## src/rtl/text_rasterizer_pkg.sv

```systemverilog
// rtl/text_rasterizer_pkg.sv - shared types and constants for the text rasterizer
// Purpose: FSM state encoding, character attribute classes, Apple II row map strides.
// Ports: none (package).
package text_raster_pkg;

    typedef enum logic [2:0] {
        IDLE,
        FETCH_T,
        FETCH_G,
        LOAD,
        EMIT,
        NEXT,
        DONE
    } state_t;

    typedef enum logic [1:0] {
        CC_INVERSE,
        CC_FLASH,
        CC_NORMAL
    } char_class_t;

    // Apple II text page: rows 0..7 are 128 bytes apart, each group of 8 rows
    // is offset by another 40 bytes inside the same 128-byte stripe.
    localparam int unsigned APPLE_ROW_STRIDE   = 128;
    localparam int unsigned APPLE_GROUP_STRIDE = 40;

    // Attribute lives in the top two bits of the character code.
    function automatic char_class_t classify(input logic [7:0] code);
        case (code[7:6])
            2'b00:   return CC_INVERSE;
            2'b01:   return CC_FLASH;
            default: return CC_NORMAL;
        endcase
    endfunction

endpackage

```

## src/rtl/text_row_base.sv

```systemverilog
// rtl/text_row_base.sv - text row to text RAM base address
// Purpose: combinational map from text row index to the address of column 0.
// Ports:
//   row   in   RW   text row index
//   base  out  16   text RAM address of the row's first character
module text_row_base
    import text_raster_pkg::*;
#(
    parameter int          COLS       = 40,
    parameter logic [15:0] TXT_BASE   = 16'h400,
    parameter int          INTERLEAVE = 1,
    parameter int          RW         = 5
) (
    input  logic [RW-1:0] row,
    output logic [15:0]   base
);

    // Arithmetic is done at 32 bits and truncated, so oversized maps simply wrap.
    always_comb begin
        if (INTERLEAVE != 0) begin
            base = 16'(32'(TXT_BASE)
                      + (32'(row) % 32'd8) * APPLE_ROW_STRIDE
                      + (32'(row) / 32'd8) * APPLE_GROUP_STRIDE);
        end else begin
            base = 16'(32'(TXT_BASE) + 32'(row) * 32'(COLS));
        end
    end

endmodule

```

## src/rtl/text_rasterizer.sv

```systemverilog
// rtl/text_rasterizer.sv - text page to framebuffer pixel renderer
// Purpose: walks the text page row/slice/column, fetches character code and
//   glyph slice, and emits one pixel per valid/ready handshake with inverse
//   and flash attributes.
// Ports:
//   clk, res            clock, synchronous active-high reset
//   start/busy/done     frame start pulse, frame in progress, 1-cycle completion
//   txt_adr/txt_q       text RAM read port (1-cycle latency)
//   crom_adr/crom_q     character ROM read port {char, slice} (1-cycle latency)
//   pix_valid/pix_ready pixel stream handshake
//   pix_d/pix_adr       pixel colour and linear framebuffer index
module text_rasterizer
    import text_raster_pkg::*;
#(
    parameter int               COLS         = 40,
    parameter int               ROWS         = 24,
    parameter int               GLYPH_W      = 7,
    parameter int               GLYPH_H      = 8,
    parameter int               PIX_W        = 24,
    parameter logic [15:0]      TXT_BASE     = 16'h400,
    parameter int               INTERLEAVE   = 1,
    parameter logic [PIX_W-1:0] FG           = 24'hffffff,
    parameter logic [PIX_W-1:0] BG           = 24'h000000,
    parameter int               FLASH_FRAMES = 16
) (
    input  logic                         clk,
    input  logic                         res,
    input  logic                         start,
    output logic                         busy,
    output logic                         done,
    output logic [15:0]                  txt_adr,
    input  logic [7:0]                   txt_q,
    output logic [7+$clog2(GLYPH_H):0]   crom_adr,
    input  logic [7:0]                   crom_q,
    output logic                         pix_valid,
    input  logic                         pix_ready,
    output logic [PIX_W-1:0]             pix_d,
    output logic [15:0]                  pix_adr
);

    localparam int C_W  = (COLS > 1)         ? $clog2(COLS)         : 1;
    localparam int R_W  = (ROWS > 1)         ? $clog2(ROWS)         : 1;
    localparam int PX_W = (GLYPH_W > 1)      ? $clog2(GLYPH_W)      : 1;
    localparam int GY_W = (GLYPH_H > 1)      ? $clog2(GLYPH_H)      : 1;
    localparam int F_W  = (FLASH_FRAMES > 1) ? $clog2(FLASH_FRAMES) : 1;

    localparam logic [C_W-1:0]  C_LAST  = C_W'(COLS - 1);
    localparam logic [R_W-1:0]  R_LAST  = R_W'(ROWS - 1);
    localparam logic [PX_W-1:0] PX_LAST = PX_W'(GLYPH_W - 1);
    localparam logic [GY_W-1:0] GY_LAST = GY_W'(GLYPH_H - 1);
    localparam logic [F_W-1:0]  F_LAST  = F_W'(FLASH_FRAMES - 1);

    state_t             state_q, state_d;
    logic [C_W-1:0]     c_q, c_d;
    logic [GY_W-1:0]    gy_q, gy_d;
    logic [R_W-1:0]     r_q, r_d;
    logic [PX_W-1:0]    px_q, px_d;
    logic [7:0]         char_q, char_d;
    char_class_t        cls_q, cls_d;
    logic [7:0]         shift_q, shift_d;
    logic               pix_valid_q, pix_valid_d;
    logic [PIX_W-1:0]   pix_d_q, pix_d_d;
    logic [15:0]        pix_adr_q, pix_adr_d;
    logic               busy_q, busy_d;
    logic               done_q, done_d;
    logic [F_W-1:0]     flash_cnt_q, flash_cnt_d;
    logic               flash_phase_q, flash_phase_d;

    logic [15:0]        row_base;
    logic [7:0]         crom_aligned;
    logic               invert;
    logic               pix_fire;
    logic               last_char;

    text_row_base #(
        .COLS       (COLS),
        .TXT_BASE   (TXT_BASE),
        .INTERLEAVE (INTERLEAVE),
        .RW         (R_W)
    ) u_row_base (
        .row  (r_q),
        .base (row_base)
    );

    // Slice bits moved so the leftmost pixel sits in bit 7; the shift register
    // then always emits from its MSB regardless of GLYPH_W.
    assign crom_aligned = 8'(crom_q << (8 - GLYPH_W));

    assign invert    = (cls_q == CC_INVERSE) || ((cls_q == CC_FLASH) && flash_phase_q);
    assign pix_fire  = pix_valid_q && pix_ready;
    assign last_char = (c_q == C_LAST) && (gy_q == GY_LAST) && (r_q == R_LAST);

    assign txt_adr   = row_base + 16'(c_q);
    // During FETCH_G the code comes straight from the RAM so the ROM read
    // overlaps the class latch; afterwards the latched code keeps it stable.
    assign crom_adr  = {(state_q == FETCH_G) ? txt_q : char_q, gy_q};

    assign busy      = busy_q;
    assign done      = done_q;
    assign pix_valid = pix_valid_q;
    assign pix_d     = pix_d_q;
    assign pix_adr   = pix_adr_q;

    always_comb begin
        state_d       = state_q;
        c_d           = c_q;
        gy_d          = gy_q;
        r_d           = r_q;
        px_d          = px_q;
        char_d        = char_q;
        cls_d         = cls_q;
        shift_d       = shift_q;
        pix_valid_d   = pix_valid_q;
        pix_d_d       = pix_d_q;
        pix_adr_d     = pix_adr_q;
        busy_d        = busy_q;
        done_d        = 1'b0;
        flash_cnt_d   = flash_cnt_q;
        flash_phase_d = flash_phase_q;

        case (state_q)
            // DONE behaves like IDLE so a start in the done cycle chains frames.
            IDLE, DONE: begin
                if (start) begin
                    state_d   = FETCH_T;
                    busy_d    = 1'b1;
                    c_d       = '0;
                    gy_d      = '0;
                    r_d       = '0;
                    pix_adr_d = '0;
                end else begin
                    state_d = IDLE;
                end
            end
            FETCH_T: begin
                state_d = FETCH_G;
            end
            FETCH_G: begin
                char_d  = txt_q;
                cls_d   = classify(txt_q);
                state_d = LOAD;
            end
            LOAD: begin
                pix_d_d     = (crom_aligned[7] ^ invert) ? FG : BG;
                shift_d     = crom_aligned << 1;
                px_d        = '0;
                pix_valid_d = 1'b1;
                state_d     = EMIT;
            end
            EMIT: begin
                if (pix_fire) begin
                    pix_adr_d = pix_adr_q + 16'd1;
                    if (px_q == PX_LAST) begin
                        pix_valid_d = 1'b0;
                        if (last_char) begin
                            state_d = DONE;
                            done_d  = 1'b1;
                            busy_d  = 1'b0;
                            if (flash_cnt_q == F_LAST) begin
                                flash_cnt_d   = '0;
                                flash_phase_d = ~flash_phase_q;
                            end else begin
                                flash_cnt_d = flash_cnt_q + F_W'(1);
                            end
                        end else begin
                            state_d = NEXT;
                        end
                    end else begin
                        px_d    = px_q + PX_W'(1);
                        pix_d_d = (shift_q[7] ^ invert) ? FG : BG;
                        shift_d = shift_q << 1;
                    end
                end
            end
            NEXT: begin
                // Column is innermost, then glyph slice, then text row.
                if (c_q == C_LAST) begin
                    c_d = '0;
                    if (gy_q == GY_LAST) begin
                        gy_d = '0;
                        r_d  = r_q + R_W'(1);
                    end else begin
                        gy_d = gy_q + GY_W'(1);
                    end
                end else begin
                    c_d = c_q + C_W'(1);
                end
                state_d = FETCH_T;
            end
            default: begin
                state_d = IDLE;
            end
        endcase
    end

    always_ff @(posedge clk) begin
        if (res) begin
            state_q       <= IDLE;
            c_q           <= '0;
            gy_q          <= '0;
            r_q           <= '0;
            px_q          <= '0;
            char_q        <= '0;
            cls_q         <= CC_NORMAL;
            shift_q       <= '0;
            pix_valid_q   <= 1'b0;
            pix_d_q       <= BG;
            pix_adr_q     <= '0;
            busy_q        <= 1'b0;
            done_q        <= 1'b0;
            flash_cnt_q   <= '0;
            flash_phase_q <= 1'b0;
        end else begin
            state_q       <= state_d;
            c_q           <= c_d;
            gy_q          <= gy_d;
            r_q           <= r_d;
            px_q          <= px_d;
            char_q        <= char_d;
            cls_q         <= cls_d;
            shift_q       <= shift_d;
            pix_valid_q   <= pix_valid_d;
            pix_d_q       <= pix_d_d;
            pix_adr_q     <= pix_adr_d;
            busy_q        <= busy_d;
            done_q        <= done_d;
            flash_cnt_q   <= flash_cnt_d;
            flash_phase_q <= flash_phase_d;
        end
    end

endmodule

```

## config.mk

```make
export PLATFORM = ihp-sg13g2
export DESIGN_NAME = text_rasterizer
export DESIGN_NICKNAME = d
export VERILOG_FILES = /design/src/rtl/text_rasterizer_pkg.sv /design/src/rtl/text_row_base.sv /design/src/rtl/text_rasterizer.sv
export SDC_FILE = /design/constraint.sdc
export NUM_CORES = 1
export LEC_CHECK = 0
export ABC_AREA = 1
export BUFFER_PORTS_ARGS = -buffer_cell sg13g2_buf_4
export CELL_PAD_IN_SITES_DETAIL_PLACEMENT = 1
export CELL_PAD_IN_SITES_GLOBAL_PLACEMENT = 2
export CORE_MARGIN = 24
export CORE_UTILIZATION = 30
export DETAILED_ROUTE_END_ITERATION = 16
export GPL_TIMING_DRIVEN = 0
export PLACE_DENSITY_LB_ADDON = 0.1
export SLEW_MARGIN = 25
export SYNTH_ARGS = -nofsm -noshare
export SYNTH_HDL_FRONTEND = slang
export SYNTH_SLANG_ARGS = --single-unit
```

## constraint.sdc

```tcl
create_clock -name clk -period 1.2 [get_ports clk]
set_input_delay 0.06 -clock clk [delete_from_list [all_inputs] [get_ports clk]]
set_output_delay 0.06 -clock clk [all_outputs]
set_load 0.03 [all_outputs]
```

======== After elaboration in Yosys (flattened, before gate mapping) ========
Cells that the tools add are included.
cells by class
  multiply operators ...................... 1
  $add $sub $neg .......................... 9
  bitwise logic cells ..................... 6
  reduce and logical (&&, ||, !) cells .... 23
  $lt $le $gt $ge ......................... 0
  equal/unequal tests ..................... 20
  shifts and indexed selects .............. 0
  div/mod/pow operators ................... 0
  muxes and demuxes ....................... 42
operator list
  kind                                                             count
  24-bit 2-to-1 mux                                                4
  24-bit one-hot mux with 2 select lines                           1
  16-bit 2-to-1 mux                                                2
  16-bit one-hot mux with 2 select lines                           1
  8-bit 2-to-1 mux                                                 3
  3-bit 2-to-1 mux                                                 7
  3-bit one-hot mux with 6 select lines                            1
  16-bit by 1-bit adder with 16-bit output, second input constant  1
  16-bit adder                                                     1
  16-bit by 6-bit adder with 16-bit output                         1
  8-bit one-hot mux with 2 select lines                            1
  3-bit == test, second input constant                             5
  5-bit 2-to-1 mux                                                 3
  2-bit inequality test, second input constant                     7
  11-bit by 10-bit adder with 12-bit output, first input constant  1
  6-bit 2-to-1 mux                                                 2
  3-bit one-hot mux with 2 select lines                            2
  6-bit one-hot mux with 2 select lines                            1
  3-bit AND reduction                                              4
  5-bit one-hot mux with 2 select lines                            1
  5-bit AND reduction                                              2
  1-bit 2-to-1 mux                                                 8
  4-bit AND reduction                                              2
  3-bit by 1-bit adder with 3-bit output, second input constant    2
  24 further kinds                                                 38
storage, ports and cells
  bits in latches ......................... 0
  bits in writable memories ............... 0
  logic and storage cells ................. 116
  bits in read-only memories .............. 0
  memories kept ........................... 0
  register bits after elaboration ......... 86

======== Longest topological paths before layout ========
Gate-level depths: netlist of run 1.
  depth in word-level cells ............... 8
  mapped depth ............................ 11

======== Modules after synthesis ========
From an unflattened synthesis of run 1, not the netlist that was laid out.
unflattened totals
  cells, all modules ...................... 427
  area, all modules ....................... 6110.8 um^2
modules (own cells, without submodules)
  module           instances  cells an instance  seq. area each (um^2)  area an instance (um^2)
  text_rasterizer  1          409                2988.3                 5980.2
  text_row_base    1          18                 0.0                    130.6

======== Least setup slack after synthesis of run 1 ========
Ideal clock, no wire load.
  path type ............................... register to register
  from .................................... reg pix_adr_q[0] (netlist: pix_adr[0])
  to ...................................... reg pix_adr_q[14] (netlist: pix_adr[14])
  arrival time ............................ 1188 ps
  library setup time ...................... 118 ps
  path slack .............................. -105 ps
  data required time ...................... 1082 ps
  stages on the path, launching flop included .. 11
  clock period less this slack ............ 1305 ps
  cells stage by stage .................... dfrbpq_1 nand2_2 nor2b_2 nand3_1 nor3_2 nand2_1 nor2_2 nand2_1 nor2_1 nand3_1 nor2b_1
on the way
  word-level cells in the longest chain between the ends .. 3
ends and longest elaborated chain
  element                                   RTL line                text
  start, declared                           text_rasterizer.sv:63   logic [15:0] pix_adr_q, pix_adr_d;
  start signal, assigned                    text_rasterizer.sv:224  pix_adr_q <= pix_adr_d;
  16-bit by 1-bit adder with 16-bit output  text_rasterizer.sv:152  pix_adr_d = pix_adr_q + 16'd1;
  16-bit 2-to-1 mux                         text_rasterizer.sv:151  if (pix_fire) begin
  16-bit one-hot mux with 2 select lines    text_rasterizer.sv:121  case (state_q)
Every way passes these cells. The select of a mux whose other input is x is not followed.
A chain may end at the register's enable or synchronous reset.

======== Final worst setup path of run 1 ========
  from .................................... reg c_q[4]
  to ...................................... out txt_adr[10]
on the way
  word-level cells in the longest chain between the ends .. 1
ends and longest elaborated chain
  element                                   RTL line                text
  start, declared                           text_rasterizer.sv:54   logic [C_W-1:0] c_q, c_d;
  start signal, assigned                    text_rasterizer.sv:199  c_q <= '0;
  start signal, assigned                    text_rasterizer.sv:215  c_q <= c_d;
  16-bit by 6-bit adder with 16-bit output  text_rasterizer.sv:93   assign txt_adr = row_base + 16'(c_q);
  end, declared                             text_rasterizer.sv:31   output logic [15:0] txt_adr,
Every way passes these cells.

==> results of run 1 <==
==> what timing repair did <==
action / in CTS / in global routing
pin swaps: 36 / 48
endpoints found under the setup margin: 65 / 58
setup buffers: 84 / 46
hold endpoints to repair: 16 / 0
gates resized for setup: 79 / 71
hold buffers: 11 / 0
==> cell families (layout without fill, tap and decap cells) <==
| kind of cell | Yosys count | after routing | share of synthesized area |
|---|---|---|---|
| buffers and inverters | 91 | 342 | 0.0982 |
| AOI/OAI and AO/OA | 69 | 69 | 0.116 |
| other | 2 | 65 | 0.00248 |
| xor gates and xnor gates | 10 | 10 | 0.0248 |
| DFF | 61 | 61 | 0.510 |
| and+or+nand+nor | 172 | 172 | 0.248 |
==> synth_stat cells (6+ instances only) <==
cell | number | area share
nand2_1 | 47 | 0.058
o21ai_1 | 20 | 0.031
a221oi_1 | 8 | 0.020
inv_1 | 52 | 0.048
xnor2_1 | 6 | 0.015
nor3_1 | 27 | 0.042
nand3_1 | 12 | 0.019
nor2_1 | 50 | 0.062
nor2b_1 | 8 | 0.012
nor2_2 | 6 | 0.011
dfrbpq_1 | 61 | 0.51
nand2b_1 | 8 | 0.012
buf_1 | 36 | 0.045
a22oi_1 | 7 | 0.013
a21oi_1 | 34 | 0.053
==> power groups by stage <==
stage | combinational [uW] | sequential (uW) | clock, uW
final | 1040 | 2890 | 2940
after global routing | 1130 | 2890 | 3080
after CTS | 914 | 2890 | 2970
after detailed placement | 711 | 2910 | 0
after global placement | 685 | 2910 | 0
after floorplan | 387 | 2910 | 0
==> layer usage <==
layer,routed length (microns),up-vias,part of all wire
Metal1,-,1893,-
Metal2,9330,1530,0.57
Metal3,6950,28,0.42
Metal4,152,0,0.0092
Metal5,0,-,0
==> state kept, by name (all words and copies together) (netlist names), 2 cells and up <==
register,flops
pix_adr,16
char_q,8
c_q,6
shift_q,6
r_q,5
flash_cnt_q,4
gy_q,3
px_q,3
state_q,3
cls_q,2
==> worst max-delay path: cells and delay by family (launching register included) <==
kind	cells	cell delay, ns
xor+xnor	1	0.13
simple gates	4	0.33
flops	1	0.20
compound gates	2	0.13
buf+inv	3	0.24
==> how the worst max path moves through the flow <==
stage / from / end / slack [ns] / cells after the start
2_1_floorplan: pix_adr[0]$_SDFFE_PP0P_ / pix_adr[14]$_SDFFE_PP0P_ / -0.00003 / 10
3_3_place_gp: r_q[0]$_SDFFE_PP0P_ / flash_phase_q$_SDFFE_PP0P_ / -0.31 / 10
3_5_place_dp: state_q[1]$_SDFFE_PP0P_ / pix_adr[11]$_SDFFE_PP0P_ / -0.36 / 10
4_1_cts: r_q[4]$_SDFFE_PP0P_ / txt_adr[10] / -0.21 / 10
5_1_grt: c_q[4]$_SDFFE_PP0P_ / txt_adr[10] / -0.34 / 10
6_report: c_q[4]$_SDFFE_PP0P_ / txt_adr[10] / -0.20 / 10
==> stage by stage <==
stage          worst slack (ns)  setup TNS, ns  hold WS (ns)  total power (uW)  instance area (sq um)
3_5_place_dp             -0.360          -9.84         0.247              3620                   7640
3_3_place_gp             -0.311          -7.47         0.247              3600                   7560
5_1_grt                  -0.343          -6.85        0.0171              7110                  10200
4_1_cts                  -0.208          -2.15       0.00358              6770                   9620
2_1_floorplan        -0.0000266     -0.0000266         0.174              3300                   6340
6_report                 -0.200          -2.80        0.0197              6860                  10200
==> area by class of cell <==
cell class	instances	area, sq um
clock buffers	28	829
inverters	54	345
clock inverters	3	16.3
flip-flops and latches	61	3020
multi-input cells	251	2640
fillers	1313	8810
repair buffers	220	2580
tie cells	65	472
plain buffers	37	294
==> key figures, run 1 <==
Setup path
  • Reg2reg setup slack: -0.17 ns
  • Max stage delay on crit path: 0.20 ns
  • Critical setup path kind: reg -> out
  • WP data required: 1.14 ns
  • Worst R2R Start: c_q[4]$_SDFFE_PP0P_
  • CP max-delay cell: dfrbpq_2
  • WP data arrival: 1.34 ns
  • R2r worst-path depth: 10
  • Most common cell on crit path: o21ai_1
  • Crit-path cells: xor2_1 -> nand2b_1 -> o21ai_1 -> nand2_1 -> o21ai_1 -> nand2_2 -> buf_2 -> nor2_2 -> inv_1 -> buf_4
  • Critical Path Start Type: flip-flop
  • CP Max Fanout: 3
  • CP endpoint kind: output pin
  • FF-to-FF End: flash_phase_q$_SDFFE_PP0P_

Power and ir drop
  • Combinational share of power: 0.151
  • Clock group share of total power: 0.428
  • Reg power frac: 0.421
  • Switching share of power: 0.205
  • Switching power total: 1410 uW
  • Int Power: 5460 uW
  • Leak: 0.559 uW
  • Worst vdd ir: 20.0 mV
  • Pwr Density: ~670 mW/mm^2

CTS
  • Clock sinks: 61
  • CTS buffer count: 17
  • CTS Root Buffer Type: buf_8
  • CTS tree: built
  • H-Tree Level Count: 4
  • Worst-path clk slew: around 0.030 ns
  • Clock Latency Late Sink: between 0.2 and 0.3 ns
  • Clk buf depth: 2

Floorplanning
  • Die width: 188 microns
  • Tapcells: 0
  • Row count: 36
  • Die height: roughly 190 microns
  • IO Pins: 90
  • Core box area: 0.0190 sq mm
  • Initial Util: 0.308
  • Die area: 0.0352 sq mm

Worst hold path
  • Min-Delay Path Depth: 3
  • Hold Path Class: in -> reg
  • Min-delay src: txt_q[5]
  • Worst hold endpoint: char_q[5]$_SDFF_PP0_

Cells and area
  • Fraction of layout cells with a size suffix above 1: 0.362
  • Area growth syn-to-layout: 74.0%
  • Antenna cells: 0
  • Most frequent cells in the layout: buf_1, buf_4, tiehi
  • Post-layout net count: ~730
  • Fin cells: 719
  • Commonest non-fill, non-tap cell in the layout: buf_1
  • Final core occ: 0.536

Synth
  • Yosys warnings: 1
  • Synth Cell Area: 0.00586 sq mm
  • Cells after Synth: 405
  • Post-synthesis register bit count: 61
  • Seq/Total Area, Yosys: 0.510
  • Synthesized area per cell: 14.5 sq um
  • Prevailing post-synth register cell: dfrbpq_1
  • Synth unique cells: 28

Route
  • Drt drc: 0
  • Drt total wl: about 16000 microns
  • Vias after detailed routing: 3451
  • Vias per cell: between 4 and 5
  • DR pass1 iterations: 4
  • Drt initial violations: 103
  • Post-route ant nets: 0
  • WL/cell: 22.9 microns

Global route
  • Routing usage on Metal4: 0.000499
  • First-pass GRT wire length: 25000 microns
  • Vias in the first global route: 3687
  • Initial antenna violation count: 0
  • Total GRT Usage: 0.0623
  • Busiest grt layer: Metal2
  • Metal3 Use GR: 0.0985
  • Metal2 Track Usage GR: 0.157
  • Overflow after GRT: 0
  • Largest net degree at the start of global routing: 17

Timing
  • Fmax: 714 MHz
  • Min cycle time layout: 1.40 ns
  • Worst Tran Pin Value: around 0.27 ns
  • Final setup vio count: 34
  • Post-route setup slack: -0.200 ns
  • Max-fanout violation count: 1
  • RSZ-0062 raised after global routing: true
  • Final Cycle Share: 1.17
  • Max_slew headroom: 0.894
  • Final Hold Fails: 0
  • Slew Viols, Final: 0
  • Worst clock skew: 0.00577 ns

Place
  • Port buffer count: between 80 and 90
  • GP Congestion: about 0.55
  • Inst Count DP: 563
  • Post-detail-place hpwl: 11400 microns

Run status
  • Violated checks: fanout limit, setup timing
  • Status: complete, but fails checks

Job
  • Max_cap viols: 0
(Power assumes the default switching activity.)
==> run 2: changes to the inputs <==
Settings changed: SYNTH_HIERARCHICAL from default to 1.
==> key figures, run 2 <==
Run status
  • Status: complete, but fails checks
  • Violated checks: fanout limit, setup timing

Timing
  • Worst Tran Pin Value: 0.251 ns
  • Post-route setup slack: -0.260 ns
  • RSZ-0062 raised after global routing: true
  • Max_slew headroom: 0.900
  • Fmax: 685 MHz
  • Slew Viols, Final: 0
  • Max-fanout violation count: 1
  • Worst clock skew: between 0.009 and 0.01 ns
  • Final Cycle Share: 1.22
  • Min cycle time layout: ~1.5 ns
  • Final setup vio count: between 40 and 50
  • Final Hold Fails: 0

Global route
  • Vias in the first global route: approximately 3800
  • First-pass GRT wire length: 25200 microns
  • Initial antenna violation count: 0
  • Total GRT Usage: 0.0608
  • Largest net degree at the start of global routing: 17
  • Overflow after GRT: 0

Setup path
  • FF-to-FF End: state_q[0]$_SDFFE_PP0P_
  • WP data arrival: 1.61 ns
  • Critical setup path kind: reg -> reg
  • Max stage delay on crit path: 0.22 ns
  • CP endpoint kind: flip-flop
  • Levels on crit path: 11
  • WP buf/inv: 7
  • Delay-heaviest family, CP: buffers and inverters
  • Worst setup path endpoint: state_q[0]$_SDFFE_PP0P_
  • Worst R2R Start: r_q[3]$_SDFFE_PP0P_
  • Most common cell on crit path: buf_1
  • Reg2reg setup slack: -0.26 ns
  • CP Max Fanout: 4
  • CP max-delay cell: nor4_2
  • Critical Path Start Type: flip-flop
  • Crit-path cells: buf_1 -> nor4_2 -> nand2_2 -> buf_1 -> buf_1 -> buf_1 -> buf_1 -> buf_1 -> buf_1 -> a221oi_1 -> nor3_1
  • R2r worst-path depth: 11
  • WP data required: between 1 and 1.5 ns
  • CP startpoint: r_q[3]$_SDFFE_PP0P_

Synth
  • Prevailing post-synth register cell: dfrbpq_1
  • Synth unique cells: 29
  • Top-area cell type share of the netlist area: 0.489
  • Count leader, synth: dfrbpq_1
  • Cell taking the most area after synthesis: dfrbpq_1
  • Seq/Total Area, Yosys: 0.489
  • Yosys warnings: 4
  • Synth Cell Area: 0.00611 sq mm
  • Synthesized area per cell: 14.3 sq um
  • Most instantiated cells after synthesis: dfrbpq_1, buf_1, nor2_1, inv_1, a21oi_1
  • Post-synthesis register bit count: 61
  • Cells after Synth: 427
  • Synth top area cells: dfrbpq_1, buf_1, a21oi_1, nor2_1, o21ai_1

Power and ir drop
  • Final Power: 7100 uW
  • Clock group share of total power: 0.411
  • Leak: 0.584 uW
  • Combinational share of power: 0.179
  • Reg power frac: 0.410
  • Pwr Density: 667 mW/mm^2
  • Worst vdd ir: around 12 mV
  • Int Power: 5610 uW
  • Switching share of power: 0.210
  • Switching power total: 1490 uW

Cells and area
  • Layout fillers: 1421
  • Commonest non-fill, non-tap cell in the layout: buf_1
  • Post-layout net count: 760
  • Area growth syn-to-layout: 74.2%
  • Number of flip-flops in the largest register: 16
  • Fraction of layout cells with a size suffix above 1: 0.341
  • Most frequent cells in the layout: buf_1, buf_4, tiehi
  • Antenna cells: 0

Floorplanning
  • IO Pins: 90
  • Core box area: 0.0199 sq mm
  • Tapcells: 0
  • Die area: 0.0364 sq mm
  • Die width: 191 microns
  • Initial Util: 0.306
  • Row count: 37
  • Die height: 191 microns

Route
  • Drt initial violations: 133
  • Post-route ant nets: 0
  • Vias per cell: 4.75
  • Drt total wl: 16800 microns
  • Drt drc: 0
  • WL/cell: 22.4 microns
  • Vias after detailed routing: approximately 3600
  • DR pass1 iterations: 4

CTS
  • Worst-path clk slew: 0.03 ns
  • CTS Root Buffer Type: buf_8
  • Clock Latency Late Sink: 0.29 ns
  • CTS tree: built
  • CTS buffer count: 17
  • Clk buf depth: 2
  • Clock sinks: 61
  • H-Tree Level Count: 4

Place
  • Port buffer count: 83
  • GP Congestion: 0.553
  • Pre-CTS WS: -0.436 ns
  • Post-detail-place hpwl: 11300 microns

Job
  • Max_cap viols: 0

Worst hold path
  • Hold Path Class: in -> reg
==> run 2: logic make-up (layout without fill, tap and decap cells) <==
family          Yosys count  in the layout  share of synthesized area
compound gates           75             75                      0.115
xor+xnor                 16             16                     0.0380
buf+inv                  90            349                     0.0950
flops                    61             61                      0.489
other cells               3             70                    0.00356
simple gates            182            182                      0.260
==> run 2: area by class of cell <==
| type | count | area [sq um] | share of cell area |
|---|---|---|---|
| Inverter | 41 | 276 | 0.0259 |
| Tie cell | 70 | 508 | 0.0477 |
| Clock inverter | 3 | 16.3 | 0.00153 |
| Buffer | 48 | 403 | 0.0378 |
| Multi-Input combinational cell | 273 | 2820 | 0.264 |
| Clock buffer | 29 | 836 | 0.0786 |
| Timing Repair Buffer | 228 | 2770 | 0.260 |
| Sequential cell | 61 | 3020 | 0.284 |
==> run 2: how the worst min path moves through the flow <==
stage / startpoint / end / slack [ns] / depth (start not counted)
after global routing: txt_q[0] / char_q[0]$_SDFF_PP0_ / 0.05 / 4
after floorplan: txt_q[7] / cls_q[1]$_SDFFE_PP1P_ / 0.19 / 2
after CTS: txt_q[0] / char_q[0]$_SDFF_PP0_ / 0.04 / 4
after global placement: txt_q[6] / char_q[6]$_SDFF_PP0_ / 0.27 / 3
after detailed placement: txt_q[6] / char_q[6]$_SDFF_PP0_ / 0.27 / 3
final: txt_q[0] / char_q[0]$_SDFF_PP0_ / 0.06 / 4
==> run 2: metal layers <==
metal | global-route usage | vias to the layer above | wire length, microns
Metal3 | 0.0968 | 26 | 7260
Metal4 | 0 | 0 | 116
Metal1 | - | 1981 | -
Metal2 | 0.152 | 1569 | 9470
Metal5 | 0 | - | 0
==> run 2: worst min-delay path, stage by stage <==
cell     delay, ns
buf_4         0.06
o21ai_1       0.10
buf_1         0.07
nor2_1        0.03
==> run 2: power by group through the flow <==
stage                     clock (uW)  sequential, uW  combinational, uW
after global routing            3080            2920               1380
after floorplan                    0            2940                484
after global placement             0            2940                826
final                           2920            2910               1270
after CTS                       2980            2910               1060
after detailed placement           0            2930                866
==> run 2: through the flow <==
step / cells / area [sq um] / util / TNS [ns] / hold slack [ns]
3_3_place_gp: 577 / 7870 / 0.395 / -4.59 / 0.267
6_report: 753 / 10600 / 0.534 / -4.73 / 0.0589
2_1_floorplan: 494 / 6660 / - / -0.393 / 0.187
4_1_cts: 722 / 9900 / 0.497 / -3.42 / 0.0358
3_5_place_dp: 592 / 7980 / 0.400 / -6.72 / 0.271
5_1_grt: 753 / 10600 / 0.534 / -10.26 / 0.0539
==> run 2: what timing repair did <==
action | in CTS | in global routing
setup endpoints to repair | 53 | 68
pin swaps | 35 | 43
hold buffers | 10 | 0
resized for setup | 64 | 91
hold endpoints to repair | 12 | 0
setup buffers | 92 | 58
gates cloned | 0 | 0
==> run 3: changes to the inputs <==
Settings changed: CORE_MARGIN 24 to 25.
==> key figures, run 3 (synthesis results as in run 2) <==
CTS
  • Clock Latency Late Sink: 0.30 ns
  • Clk buf depth: 2
  • H-Tree Level Count: 4
  • CTS tree: built
  • Worst-path clk slew: 0.03 ns
  • CTS Root Buffer Type: buf_8
  • Clock sinks: 61
  • CTS buffer count: 17

Setup path
  • Critical Path Start Type: flip-flop
  • Critical setup path kind: reg -> reg
  • CP Max Fanout: 3
  • WP data arrival: 1.65 ns
  • WP data required: 1.38 ns
  • Crit-path cells: nand3_1 -> nor2b_1 -> nand4_1 -> nor2b_2 -> nand2_2 -> nor2b_2 -> nand2_2 -> nor2b_2 -> nand2_2 -> inv_2 -> nand4_1 -> o21ai_1 -> nor2b_1
  • CP max-delay cell: dfrbpq_2
  • WP buf/inv: 1
  • Max stage delay on crit path: roughly 0.19 ns
  • Delay-heaviest family, CP: simple AND/OR/NAND/NOR gates
  • CP endpoint kind: flip-flop

Global route
  • Total GRT Usage: 0.0599
  • First-pass GRT wire length: ~25000 microns
  • Initial antenna violation count: 0
  • Vias in the first global route: 3700
  • Largest net degree at the start of global routing: 17
  • Overflow after GRT: 0

Route
  • WL/cell: 22.2 microns
  • DR WL Metal4: 134 microns
  • Drt initial violations: 160
  • Vias after detailed routing: roughly 3500
  • DR pass1 iterations: 4
  • WL Metal2: about 9000 microns
  • Top layer in use: Metal4
  • DR WL Metal3: 7000 microns
  • Post-route ant nets: 0
  • Drt drc: 0
  • Vias per cell: 4.79
  • Drt total wl: around 16000 microns

Timing
  • Post-route setup slack: -0.263 ns
  • Worst Tran Pin Value: between 0.2 and 0.3 ns
  • Min cycle time layout: 1.46 ns
  • Max-fanout violation count: 1
  • Final setup vio count: 41
  • Final Hold Fails: 0
  • Max_slew headroom: 0.895
  • Worst clock skew: 0.00764 ns
  • Fmax: 684 MHz
  • Slew Viols, Final: 0
  • RSZ-0062 raised after global routing: true
  • Final Cycle Share: 1.22

Power and ir drop
  • Leak: around 0.6 uW
  • Combinational share of power: 0.169
  • Worst vdd ir: roughly 18 mV
  • Switching power total: 1430 uW
  • Switching share of power: 0.207
  • Reg power frac: 0.421
  • Pwr Density: around 670 mW/mm^2
  • Int Power: 5490 uW
  • Clock group share of total power: 0.410

Floorplanning
  • Die area: 0.0371 sq mm
  • Row count: 37
  • Core box area: 0.0199 sq mm
  • Die width: 193 microns
  • Die height: 193 microns
  • Tapcells: 0
  • IO Pins: 90
  • Initial Util: 0.308

Cells and area
  • Post-layout net count: 741
  • Final instance area: 0.0103 sq mm
  • Commonest non-fill, non-tap cell in the layout: buf_1
  • Antenna cells: 0
  • Area growth syn-to-layout: 68.6%
  • Fraction of layout cells with a size suffix above 1: 0.335
  • Most frequent cells in the layout: buf_1, buf_4, tiehi
  • Number of flip-flops in the largest register: 16
  • Final core occ: 0.518

Job
  • Max_cap viols: 0

Place
  • Post-detail-place hpwl: 11600 microns
  • Pre-CTS WS: -0.406 ns
  • GP Congestion: between 0.5 and 0.6
  • Port buffer count: 83
  • Placement Cell Area: 0.00798 sq mm

Worst hold path
  • Hold Path Class: in -> reg

Run status
  • Status: complete, but fails checks
  • Violated checks: fanout limit, setup timing
## run 3: changes by cell type in the layout (fill, tap and decap cells not counted), sizes merged
| cell | delta |
|---|---|
| buf | -26 |
| dlygate4sd3 | +1 |
## run 3: routing by layer
layer,up-vias,track usage
Metal4,0,0
Metal3,31,0.0934
Metal2,1511,0.153
Metal1,1942,-
Metal5,-,0
## run 3: metrics by stage
stage / setup TNS [ns] / power, uW / cells / hold slack, ns
2_1_floorplan: -0.393 / 3420 / 494 / 0.187
3_3_place_gp: -4.72 / 3760 / 577 / 0.269
3_5_place_dp: -6.35 / 3800 / 592 / 0.272
4_1_cts: -3.65 / 6880 / 705 / 0.0129
5_1_grt: -9.26 / 7190 / 728 / 0.0313
6_report: -4.20 / 6930 / 728 / 0.0195
## run 3: final timing paths
check	startpoint	endpoint	slack, ns	cells past startpoint
worst max-delay path	pix_adr[2]$_SDFFE_PP0P_	pix_adr[15]$_SDFFE_PP0P_	-0.26	13
worst min register to register	busy$_SDFFE_PP0P_	busy$_SDFFE_PP0P_	0.31	2
worst min-delay path	txt_q[6]	char_q[6]$_SDFF_PP0_	0.02	4
worst max register to register	pix_adr[2]$_SDFFE_PP0P_	pix_adr[15]$_SDFFE_PP0P_	-0.26	13
## run 3: power by group through the flow
stage / clock network [uW] / logic, uW / registers, uW
finish: 2840 / 1170 / 2910
global route: 3000 / 1280 / 2920
CTS: 2890 / 1070 / 2910
detailed placement: 0 / 866 / 2930
global placement: 0 / 826 / 2940
floorplan: 0 / 484 / 2940
## run 3: area by class of cell
| cell class | count | area, sq um |
|---|---|---|
| fillers | 1402 | 9570 |
| flip-flops and latches | 61 | 3020 |
| multi-input cells | 273 | 2780 |
| repair buffers | 210 | 2550 |
| clock buffers | 23 | 793 |
| tie cells | 70 | 508 |
| plain buffers | 47 | 365 |
| inverters | 41 | 267 |
| clock inverters | 3 | 16.3 |
## run 3: tightest hold or removal path, cell delays in order
cell     delay [ns]
buf_4          0.06
nand2_2        0.03
buf_1          0.07
a21oi_1        0.05
## run 3: what timing repair did
| action | in CTS | in global routing |
|---|---|---|
| endpoints found under the setup margin | 55 | 58 |
| cloned | 0 | 0 |
| pin swaps | 37 | 34 |
| setup buffers | 78 | 38 |
| gates resized for setup | 68 | 60 |
| hold buffers | 11 | 0 |
| endpoints found under the hold margin | 11 | 0 |
